File: src/rtl/fifo_async_pkg.sv
// fifo_async_pkg
//   Shared definitions for the fifo_async block: default word/address
//   widths and the binary-to-Gray conversion used for the pointer copies.
package fifo_async_pkg;

  localparam int DEFAULT_DATA_WIDTH = 8;
  localparam int DEFAULT_ADDR_WIDTH = 4;

  // Generic 32-bit conversion; callers size the argument and result to
  // their own pointer width with casts.
  function automatic logic [31:0] bin2gray(input logic [31:0] bin);
    return bin ^ (bin >> 1);
  endfunction

endpackage

File: src/rtl/sync_2ff.sv
// sync_2ff
//   Two-stage register synchronizer for a multi-bit Gray-coded bus.
//   Ports:
//     i_clk   destination clock
//     i_rstn  asynchronous active-low reset, clears both stages to 0
//     i_d     bus to be synchronized
//     o_q     output of the second stage
module sync_2ff #(
  parameter int WIDTH = 5
) (
  input  logic             i_clk,
  input  logic             i_rstn,
  input  logic [WIDTH-1:0] i_d,
  output logic [WIDTH-1:0] o_q
);

  logic [WIDTH-1:0] stage1_reg;
  logic [WIDTH-1:0] stage2_reg;

  always_ff @(posedge i_clk or negedge i_rstn) begin
    if (!i_rstn) begin
      stage1_reg <= '0;
      stage2_reg <= '0;
    end else begin
      stage1_reg <= i_d;
      stage2_reg <= stage1_reg;
    end
  end

  assign o_q = stage2_reg;

endmodule

File: src/rtl/fifo_async.sv
// fifo_async
//   FIFO of 2**ADDR_WIDTH words built in the classic dual-pointer style:
//   binary pointers with registered Gray copies, each Gray copy crossing to
//   the other side through a two-stage synchronizer. Both flags are
//   conservative: they see the opposite pointer three edges late.
//   Ports:
//     i_clk     sole clock, all state on its rising edge
//     i_rstn    asynchronous active-low reset
//     i_wr      write request, accepted when o_wfull is low
//     i_wdata   write data, sampled with i_wr
//     i_rd      read request, accepted when o_rempty is low
//     o_rdata   registered read data, valid the cycle after acceptance
//     o_wfull   registered full flag
//     o_rempty  registered empty flag
module fifo_async
  import fifo_async_pkg::*;
#(
  parameter int DATA_WIDTH = DEFAULT_DATA_WIDTH,
  parameter int ADDR_WIDTH = DEFAULT_ADDR_WIDTH
) (
  input  logic                  i_clk,
  input  logic                  i_rstn,
  input  logic                  i_wr,
  input  logic [DATA_WIDTH-1:0] i_wdata,
  input  logic                  i_rd,
  output logic [DATA_WIDTH-1:0] o_rdata,
  output logic                  o_wfull,
  output logic                  o_rempty
);

  localparam int DEPTH = 1 << ADDR_WIDTH;
  localparam int PTR_W = ADDR_WIDTH + 1;
  // Full when the write Gray pointer equals the read Gray pointer with its
  // two MSBs inverted (one lap ahead).
  localparam logic [PTR_W-1:0] FULL_MASK = PTR_W'(3) << (PTR_W - 2);

  logic [DATA_WIDTH-1:0] mem [DEPTH];

  logic [PTR_W-1:0]      wbin_reg, wgray_reg, rbin_reg, rgray_reg;
  logic [PTR_W-1:0]      wbin_next, wgray_next, rbin_next, rgray_next;
  logic [PTR_W-1:0]      wq2_rgray, rq2_wgray;
  logic                  wfull_reg, rempty_reg, run_reg;
  logic [DATA_WIDTH-1:0] rdata_reg;
  logic                  wr_ok, rd_ok;

  // run_reg stays low through the first edge after reset release, so no
  // transfer can be accepted on the release edge itself.
  assign wr_ok = i_wr && !wfull_reg  && run_reg;
  assign rd_ok = i_rd && !rempty_reg && run_reg;

  assign wbin_next  = wbin_reg + PTR_W'(wr_ok);
  assign rbin_next  = rbin_reg + PTR_W'(rd_ok);
  assign wgray_next = PTR_W'(bin2gray(32'(wbin_next)));
  assign rgray_next = PTR_W'(bin2gray(32'(rbin_next)));

  sync_2ff #(.WIDTH(PTR_W)) u_sync_r2w (
    .i_clk  (i_clk),
    .i_rstn (i_rstn),
    .i_d    (rgray_reg),
    .o_q    (wq2_rgray)
  );

  sync_2ff #(.WIDTH(PTR_W)) u_sync_w2r (
    .i_clk  (i_clk),
    .i_rstn (i_rstn),
    .i_d    (wgray_reg),
    .o_q    (rq2_wgray)
  );

  always_ff @(posedge i_clk or negedge i_rstn) begin
    if (!i_rstn) begin
      run_reg    <= 1'b0;
      wbin_reg   <= '0;
      wgray_reg  <= '0;
      rbin_reg   <= '0;
      rgray_reg  <= '0;
      wfull_reg  <= 1'b0;
      rempty_reg <= 1'b1;
    end else begin
      run_reg    <= 1'b1;
      wbin_reg   <= wbin_next;
      wgray_reg  <= wgray_next;
      rbin_reg   <= rbin_next;
      rgray_reg  <= rgray_next;
      wfull_reg  <= (wgray_next == (wq2_rgray ^ FULL_MASK));
      rempty_reg <= (rgray_next == rq2_wgray);
    end
  end

  // Storage is deliberately left unreset.
  always_ff @(posedge i_clk) begin
    if (wr_ok) begin
      mem[wbin_reg[ADDR_WIDTH-1:0]] <= i_wdata;
    end
  end

  always_ff @(posedge i_clk or negedge i_rstn) begin
    if (!i_rstn) begin
      rdata_reg <= '0;
    end else if (rd_ok) begin
      rdata_reg <= mem[rbin_reg[ADDR_WIDTH-1:0]];
    end
  end

  assign o_rdata  = rdata_reg;
  assign o_wfull  = wfull_reg;
  assign o_rempty = rempty_reg;

endmodule

File: config.mk
export PLATFORM = ihp-sg13g2
export DESIGN_NAME = fifo_async
export DESIGN_NICKNAME = d
export VERILOG_FILES = /design/src/rtl/fifo_async_pkg.sv /design/src/rtl/sync_2ff.sv /design/src/rtl/fifo_async.sv
export SDC_FILE = /design/constraint.sdc
export NUM_CORES = 1
export LEC_CHECK = 0
export BUFFER_PORTS_ARGS = -buffer_cell sg13g2_buf_2
export CORE_MARGIN = 18
export CORE_UTILIZATION = 53
export CTS_BUF_LIST = sg13g2_buf_4 sg13g2_buf_8
export DETAILED_ROUTE_END_ITERATION = 8
export GPL_TIMING_DRIVEN = 0
export PLACE_DENSITY_LB_ADDON = 0.2
export SYNTH_ARGS = -nofsm -noshare
export SYNTH_HDL_FRONTEND = slang
export SYNTH_HIERARCHICAL = 1
export SYNTH_SLANG_ARGS = --single-unit
File: constraint.sdc
create_clock -name i_clk -period 1.1 [get_ports i_clk]
set_input_delay 0.11 -clock i_clk [delete_from_list [all_inputs] [get_ports i_clk]]
set_output_delay 0.11 -clock i_clk [all_outputs]
set_load 0.01 [all_outputs]
==> flow_summary.yaml, run 1 <==
synth:
  yosysSeqAreaShare_pct: 58.72
  ys_top_cells_by_count: "dfrbpq_1 (177), mux2_1 (145), mux4_1 (32)"
  syn_inst: 576
  syn_area_per_cell_sq_um: 25.64
  ys_ff_latch: 177
  yosys_most_used_dff: "dfrbpq_1"
  synthesis.area_sq_mm: 0.01477
  yosysWarnings: 5
  synth.most_common_cell: "dfrbpq_1"
  synth_top_area_cell: "dfrbpq_1"
  synth.distinct_cells: 35
  synth_area_leaders: "dfrbpq_1 (59%), mux2_1 (18%), mux4_1 (8.3%)"
  yosys.area.top_type_share_pct: 58.72
sta:
  slew_headroom_pct: 89.27
  max_clock_freq_ghz: 0.8021
  setup_viol: 104
  setup_ws_ns: -0.1467
  hold_slack_ns: 0.04777
  post-route-min-period_ns: 1.247
  slew_violations: 0
  skew_ns: 0.004983
  worst_pin_slew_ns: 0.2691
  drv_fanout: 1
  rsz0062_at_grt: "true"
  min_period_over_period_pct: 113.3
  tns_ns: -5.981
  final_hold_viol_count: 0
route:
  num_vias: 5159
  postRouteWirelength_um: 27280
  drc: 0
  vias_per_cell: 6.127
  postRouteAntennaNets: 0
  drt-pass1-iter-count: 4
  drt-wirelength-per-cell_um: 32.40
  drt-initial-drc-count: 218
critical_path:
  startpoint_type: "flop"
  crit_path_end_kind: "flop"
  cp_max_fo: 5
  crit_type: "flop to flop"
  worstPathRequired_ns: 1.25
  cp.arrival_ns: 1.40
  r2r_slack_ns: -0.15
  slowest_stage: "dfrbpq_2"
  cpPeakStageDelay_ns: 0.19
  crit_chain: "nand3b_1, buf_4, buf_1, or4_1, buf_8, nor4_2, nor3_1, a221oi_1"
  crit_family: "simple AND/OR/NAND/NOR gates"
  path_buf_inv: 3
finish:
  area_delta_synth_final_pct: 25.11
  num_antenna_cells: 0
  final_area_sq_mm: 0.01848
  drive_above_1_share_pct: 19.71
  fin_util_pct: 68.25
  fin_nets: 841
  largest_reg_flops: 128
  fillers: 1126
clocking:
  clk_pin_slew_ns: 0.03
  htreeDepth: 5
  tritoncts: "done"
  cts_root_buffer: "buf_8"
  clkLatencyLatePin_ns: 0.30
  cts_buffer_depth: 3
  cts_made_buffers: 49
  cts.sinks: 177
global_route:
  grt_pass1_vias: 5549
  grt_overflow: 0
  grt_max_degree: 17
  antenna_found_initial: 0
  grt_pass1_wl_um: 41000
  grt_use_total_pct: 8.860
floorplanning:
  nWellTaps: 0
  io_pins: 22
  row_count: 43
  dieArea_sq_mm: 0.04118
  die_h_um: 202.9
  coreArea_sq_mm: 0.02707
  die_w_um: 202.9
  initial_utilization_pct: 54.55
status:
  violations: "max-fanout violations, negative setup slack"
  status: "finished, violations left"
placed_design:
  placedInstanceArea_sq_mm: 0.01607
  gp_congestion: 0.4575
  detailed_place_hpwl_um: 18290
  io_buffers: 13
  pre_cts_ws_ns: -0.7699
pwr:
  p_leak_nw: 696.7
  peakVddDrop_uv: 10960
  power.density_mw_per_mm2: 1439
min_path:
  hold_path_class: "input port to asynchronous set/reset pin"
job:
  max-cap-violations: 0
[stage by stage]
| step | power [W] | instances |
|---|---|---|
| final | 0.02659 | 842 |
| after global routing | 0.02761 | 842 |
| after CTS | 0.02625 | 831 |
| after detailed placement | 0.01995 | 752 |
| after global placement | 0.01950 | 717 |
| after floorplan | 0.01827 | 704 |
[kinds of logic after synthesis]
kind of cell / share of synthesized area [%]
other: 0.04915
DFF: 58.72
AOI/OAI and AO/OA: 1.792
muxes: 26.07
buffers and inverters: 4.620
and+or+nand+nor: 6.291
xor gates and xnor gates: 2.457
[placed cells by master (no fill, tap or decap), drive strengths merged]
| master | count |
|---|---|
| a21o | 2 |
| a21oi | 7 |
| a221oi | 2 |
| a22oi | 6 |
| and2 | 3 |
| and3 | 2 |
| buf | 182 |
| dfrbpq | 177 |
| inv | 23 |
| mux2 | 145 |
| mux4 | 32 |
| nand2 | 27 |
| nand2b | 3 |
| nand3 | 18 |
| nand3b | 2 |
| nand4 | 3 |
| nor2 | 23 |
| nor2b | 6 |
| nor3 | 3 |
| nor4 | 6 |
| o21ai | 9 |
| or2 | 3 |
| or3 | 2 |
| or4 | 2 |
| tiehi | 129 |
| xnor2 | 18 |
| xor2 | 7 |
[path summary, 6_finish.rpt]
check	startpoint	end	cells after the start
worst max-delay path	o_wfull$_DFF_PN0_	o_wfull$_DFF_PN0_	8
worst min-delay path	i_rstn	rbin_reg[0]$_DFF_PN0_	1
worst max register to register	o_wfull$_DFF_PN0_	o_wfull$_DFF_PN0_	8
worst min register to register	wgray_reg[3]$_DFF_PN0_	u_sync_w2r/stage1_reg[3]$_DFF_PN0_	0
max in group asynchronous	i_rstn	u_sync_w2r/o_q[1]$_DFF_PN0_	5
min in group i_clk	i_wdata[4]	mem[3][4]$_DFFE_PP_	2
[cell type report]
| cell class | instances | area [sq um] | area share, % |
|---|---|---|---|
| clock buffer | 49 | 1156 | 6.256 |
| multi-input combinational | 331 | 5523 | 29.89 |
| timing repair buffer | 76 | 1085 | 5.873 |
| buffer | 57 | 956.2 | 5.175 |
| clock inverter | 15 | 81.65 | 0.4419 |
| inverter | 8 | 59.88 | 0.3241 |
| sequential | 177 | 8678 | 46.97 |
| tie | 129 | 936.2 | 5.067 |
[power by group]
group / switching (W) / internal [W]
Combinational: 0.00298 / 0.00483
Clock: 0.00193 / 0.00330
Sequential: 0.000922 / 0.0126
Total: 0.00583 / 0.0208
[timing repair]
item | CTS | global route
hold endpoints to repair | 0 | 0
setup buffers | 16 | 12
pin swaps | 14 | 22
setup endpoints to repair | 148 | 132
hold buffers | 0 | 0
gates resized for setup | 102 | 36
[per-layer routing]
layer   vias to the layer above  wire length (um)  global-route usage, %  share of wire [%]
Metal1                     2613                 -                      -                  -
Metal2                     2429             14480                  22.44                 53
Metal3                      117             11740                  13.59                 43
Metal4                        0              1061                 0.4733                3.9
Metal5                        -                 0                      0                  0
[worst register-to-register path: stages (launching register included)]
cell,delay (ns)
dfrbpq_2,0.19
nand3b_1,0.11
buf_4,0.11
buf_1,0.07
or4_1,0.17
buf_8,0.09
nor4_2,0.13
nor3_1,0.07
a221oi_1,0.16
Power figures use the tool's default switching activity.
==> run 2, diff against run 1 <==
CORE_UTILIZATION = 56   (was 53)
SKIP_CTS_REPAIR_TIMING = 1   (was not set)
==> flow_summary.yaml, run 2 (synthesized netlist as in run 1, its figures left out) <==
min_path:
  hold_path_class: "input port to flop"
route:
  drt-wirelength-per-cell_um: 31.17
  drt-initial-drc-count: 270
  drt-pass1-iter-count: 4
  postRouteAntennaNets: 0
  num_vias: 5014
  drc: 0
  vias_per_cell: 6.019
  postRouteWirelength_um: 25970
sta:
  setup_ws_ns: -0.1352
  min_period_over_period_pct: 112.3
  post-route-min-period_ns: 1.235
  worst_pin_slew_ns: 0.2774
  setup_viol: 106
  max_clock_freq_ghz: 0.8096
  slew_headroom_pct: 88.94
  slew_violations: 0
  skew_ns: 0.005076
  drv_fanout: 1
  final_hold_viol_count: 0
  rsz0062_at_grt: "true"
critical_path:
  crit_type: "flop to flop"
  worstRegToRegCells: 8
  startpoint_type: "flop"
  reg2reg_from: "o_wfull$_DFF_PN0_"
  r2r_slack_ns: -0.14
  cp_max_fo: 6
  crit_path_start: "o_wfull$_DFF_PN0_"
  crit_path_end_kind: "flop"
  cp.arrival_ns: 1.40
  r2r-end: "o_wfull$_DFF_PN0_"
  crit_path_end: "o_wfull$_DFF_PN0_"
  worstPathRequired_ns: 1.27
floorplanning:
  die_w_um: 198.4
  die_h_um: 198.4
  io_pins: 22
  nWellTaps: 0
  row_count: 42
  dieArea_sq_mm: 0.03936
  initial_utilization_pct: 57.50
  coreArea_sq_mm: 0.02568
global_route:
  grt_pass1_vias: 5401
  grt_max_degree: 17
  antenna_found_initial: 0
  grt_overflow: 0
  grt_use_total_pct: 8.842
  grt_pass1_wl_um: 38940
pwr:
  comb_power_share_pct: 28.4
  p_leak_nw: 625.9
  peakVddDrop_uv: 11050
  clockPowerShare_pct: 19.8
  p_sw_share_pct: 21.60
  seqPwrFrac_pct: 51.8
  power.density_mw_per_mm2: 1442
  p_int_w: 0.02053
  switchingPower_w: 0.005657
clocking:
  cts_made_buffers: 49
  cts_root_buffer: "buf_8"
  clk_pin_slew_ns: 0.03
  tritoncts: "done"
  clkLatencyLatePin_ns: 0.31
  htreeDepth: 5
  cts_buffer_depth: 3
  cts.sinks: 177
placed_design:
  gp_congestion: 0.4540
  detailed_place_hpwl_um: 18430
  io_buffers: 13
  pre_cts_ws_ns: -0.7573
  placedInstanceArea_sq_mm: 0.01607
finish:
  layout_commonest_cell: "dfrbpq_1"
  fin_util_pct: 70.71
  area_delta_synth_final_pct: 22.96
  num_antenna_cells: 0
  largest_reg_flops: 128
  fin_nets: 832
  drive_above_1_share_pct: 17.65
  final_area_sq_mm: 0.01816
  fillers: 1024
  final_cell_mix: "dfrbpq_1 (172), mux2_1 (145), tiehi (129)"
job:
  max-cap-violations: 0
status:
  violations: "max-fanout violations, negative setup slack"
  status: "finished, violations left"
-- run 2: cell count changes in the layout (fill, tap and decap cells not counted), sizes merged --
cell         change
buf             -10
dlygate4sd3      +1
-- run 2: through the flow --
step           total power [W]  std cells  hold WS [ns]  TNS [ns]
6_report               0.02619        833       0.08161    -5.313
2_1_floorplan          0.01827        704        0.1836         0
3_5_place_dp           0.01995        752        0.1842    -34.79
5_1_grt                0.02717        833       0.05641    -15.71
4_1_cts                0.02516        816      0.002968    -36.52
3_3_place_gp           0.01949        717        0.1845    -15.12
-- run 2: critical path: stages, from the launching register on --
cell and delay, ns:
dfrbpq_2 0.19, nand3b_1 0.11, buf_4 0.11, nor4_2 0.17, buf_8 0.12, buf_16 0.07, xor2_1 0.12, xnor2_1 0.11
a221oi_1 0.09
-- run 2: how the worst min path moves through the flow --
stage	start	end	slack, ns	cells past startpoint
after floorplan	u_sync_r2w/stage1_reg[0]$_DFF_PN0_	u_sync_r2w/o_q[0]$_DFF_PN0_	0.18	0
after global placement	u_sync_w2r/stage1_reg[0]$_DFF_PN0_	u_sync_w2r/o_q[0]$_DFF_PN0_	0.18	0
after detailed placement	wgray_reg[0]$_DFF_PN0_	u_sync_w2r/stage1_reg[0]$_DFF_PN0_	0.18	0
after CTS	i_rstn	rbin_reg[2]$_DFF_PN0_	0.003	1
after global routing	i_wdata[4]	mem[2][4]$_DFFE_PP_	0.06	2
final	i_wdata[7]	mem[2][7]$_DFFE_PP_	0.08	2
-- run 2: routing by layer --
metal   global-route usage [%]  routed length [um]  vias up  part of all wire (%)
Metal2                   21.82               14120     2337                    54
Metal4                 0.03383                 546        2                   2.1
Metal3                   14.32               11290       83                    43
Metal1                       -                   -     2592                     -
Metal5                       0                   5        -                 0.019
-- run 2: area by class of cell --
type                            count  area, sq um  area share [%]
Inverter                            8        50.80          0.2798
Tie cell                          129        936.2           5.156
Timing Repair Buffer               66        932.6           5.136
Sequential cell                   177         8680           47.80
Clock inverter                     15        81.65          0.4496
Clock buffer                       49         1156           6.365
Multi-Input combinational cell    331         5478           30.17
Buffer                             58        843.7           4.646
-- run 2: power by group through the flow --
stage / clock network, W / logic, W / registers (W)
2_1_floorplan: 0 / 0.00501 / 0.0133
3_3_place_gp: 0 / 0.00599 / 0.0135
3_5_place_dp: 0 / 0.00633 / 0.0136
4_1_cts: 0.00522 / 0.00638 / 0.0136
5_1_grt: 0.00552 / 0.00790 / 0.0137
6_report: 0.00519 / 0.00743 / 0.0136
==> run 3, diff against run 2 <==
SKIP_CTS_REPAIR_TIMING = not set   (was 1)
==> flow_summary.yaml, run 3 (synthesized netlist as in run 1, its figures left out) <==
sta:
  rsz0062_at_grt: "true"
  setup_ws_ns: -0.1435
  worst_pin_slew_ns: 0.2720
  post-route-min-period_ns: 1.244
  max_clock_freq_ghz: 0.8042
  final_hold_viol_count: 0
  slew_violations: 0
  tns_ns: -2.898
  skew_ns: 0.006977
  setup_viol: 43
  drv_fanout: 1
  slew_headroom_pct: 89.15
  min_period_over_period_pct: 113.0
critical_path:
  crit_type: "flop to flop"
  crit_path_end_kind: "flop"
  cp_max_fo: 8
  cp.arrival_ns: 1.41
  worstPathRequired_ns: 1.27
  startpoint_type: "flop"
floorplanning:
  dieArea_sq_mm: 0.03936
  row_count: 42
  die_w_um: 198.4
  initial_utilization_pct: 57.50
  io_pins: 22
  nWellTaps: 0
  die_h_um: 198.4
  coreArea_sq_mm: 0.02568
clocking:
  clkLatencyLatePin_ns: 0.31
  cts_buffer_depth: 3
  tritoncts: "done"
  cts_made_buffers: 49
  clk_pin_slew_ns: 0.03
  cts_root_buffer: "buf_8"
  cts.sinks: 177
  htreeDepth: 5
pwr:
  power.density_mw_per_mm2: 1436
  p_sw_share_pct: 21.82
  p_int_w: 0.02068
  seqPwrFrac_pct: 51.4
  clockPowerShare_pct: 19.7
  finalPower_w: 0.02645
  peakVddDrop_uv: 11820
  switchingPower_w: 0.005772
  comb_power_share_pct: 29.0
  p_leak_nw: 616.3
finish:
  fillers: 1006
  largest_reg_flops: 128
  final_cell_mix: "dfrbpq_1 (171), mux2_1 (145), tiehi (129)"
  area_delta_synth_final_pct: 24.75
  layout_commonest_cell: "dfrbpq_1"
  num_antenna_cells: 0
  fin_nets: 838
  drive_above_1_share_pct: 19.31
route:
  num_vias: 5068
  drt-pass1-iter-count: 4
  vias_per_cell: 6.041
  drt-initial-drc-count: 291
  drt-wirelength-per-cell_um: 31.86
  postRouteAntennaNets: 0
  postRouteWirelength_um: 26730
  drc: 0
global_route:
  grt_use_total_pct: 9.174
  grt_max_degree: 17
  grt_pass1_vias: 5500
  antenna_found_initial: 0
  grt_pass1_wl_um: 40270
  grt_overflow: 0
placed_design:
  detailed_place_hpwl_um: 18430
  io_buffers: 13
  gp_congestion: 0.4540
status:
  status: "finished, violations left"
  violations: "max-fanout violations, negative setup slack"
job:
  max-cap-violations: 0
min_path:
  hold_path_class: "input port to flop"
run 3: changes by cell type in the layout (fill, tap and decap cells not counted), moves of 2 or more:
cell	delta
buf_1	+2
nor2_1	-9
buf_16	+2
nor2_2	+9
buf_4	-9
buf_8	+10
run 3: path summary, 6_finish.rpt:
path,slack (ns),endpoint,start,cells past startpoint
min,0.08,mem[6][2]$_DFFE_PP_,i_wdata[2],2
max reg2reg,-0.14,o_wfull$_DFF_PN0_,o_wfull$_DFF_PN0_,8
max,-0.14,o_wfull$_DFF_PN0_,o_wfull$_DFF_PN0_,8
max in group asynchronous,0.38,u_sync_r2w/o_q[4]$_DFF_PN0_,i_rstn,4
min in group asynchronous,0.25,rbin_reg[0]$_DFF_PN0_,i_rstn,2
min reg2reg,0.19,u_sync_r2w/stage1_reg[3]$_DFF_PN0_,rgray_reg[3]$_DFF_PN0_,0
run 3: power by group through the flow:
stage               combinational (W)  sequential (W)  clock, W
floorplan                     0.00501          0.0133         0
global route                  0.00813          0.0138   0.00552
detailed placement            0.00633          0.0136         0
global placement              0.00599          0.0135         0
finish                        0.00766          0.0136   0.00520
CTS                           0.00738          0.0136   0.00522
run 3: metal layers:
metal   routed length, um  vias up  track usage (%)
Metal3              11610       93            14.61
Metal4                641        0           0.2932
Metal2              14480     2365            22.70
Metal5                  0        -                0
Metal1                  -     2610                -
run 3: critical path, stage by stage, from the launching register on:
cell and delay [ns]:
dfrbpq_2 0.19, nand3b_1 0.12, buf_4 0.11, buf_4 0.09, buf_8 0.09, xnor2_1 0.11
o21ai_1 0.15, nand3b_1 0.11, a221oi_1 0.13
run 3: timing repair:
action / CTS / global route
setup endpoints to repair: 148 / 140
setup buffers: 15 / 12
hold buffers: 0 / 1
gates resized for setup: 105 / 33
cloned: 0 / 0
pin swaps: 16 / 18
endpoints found under the hold margin: 0 / 1
run 3: final cells by class:
type,instances,area [sq um],share of cell area (%)
clock buffers,49,1156,6.274
multi-input cells,331,5512,29.92
inverters,8,58.06,0.3152
flip-flops and latches,177,8682,47.13
repair buffers,74,1083,5.880
plain buffers,56,912.6,4.954
tie cells,129,936.2,5.082
clock inverters,15,81.65,0.4432
run 3: per-stage QoR:
stage,worst slack [ns],instances,utilization [%],cell area (sq um),hold slack (ns)
CTS,-0.1160,829,70.80,18180,0.002970
finish,-0.1435,839,71.73,18420,0.07961
global route,-0.2316,839,71.73,18420,0.05638
detailed placement,-0.7573,752,62.57,16070,0.1842
floorplan,0.01214,704,-,15700,0.1836
global placement,-0.1896,717,61.58,15810,0.1845
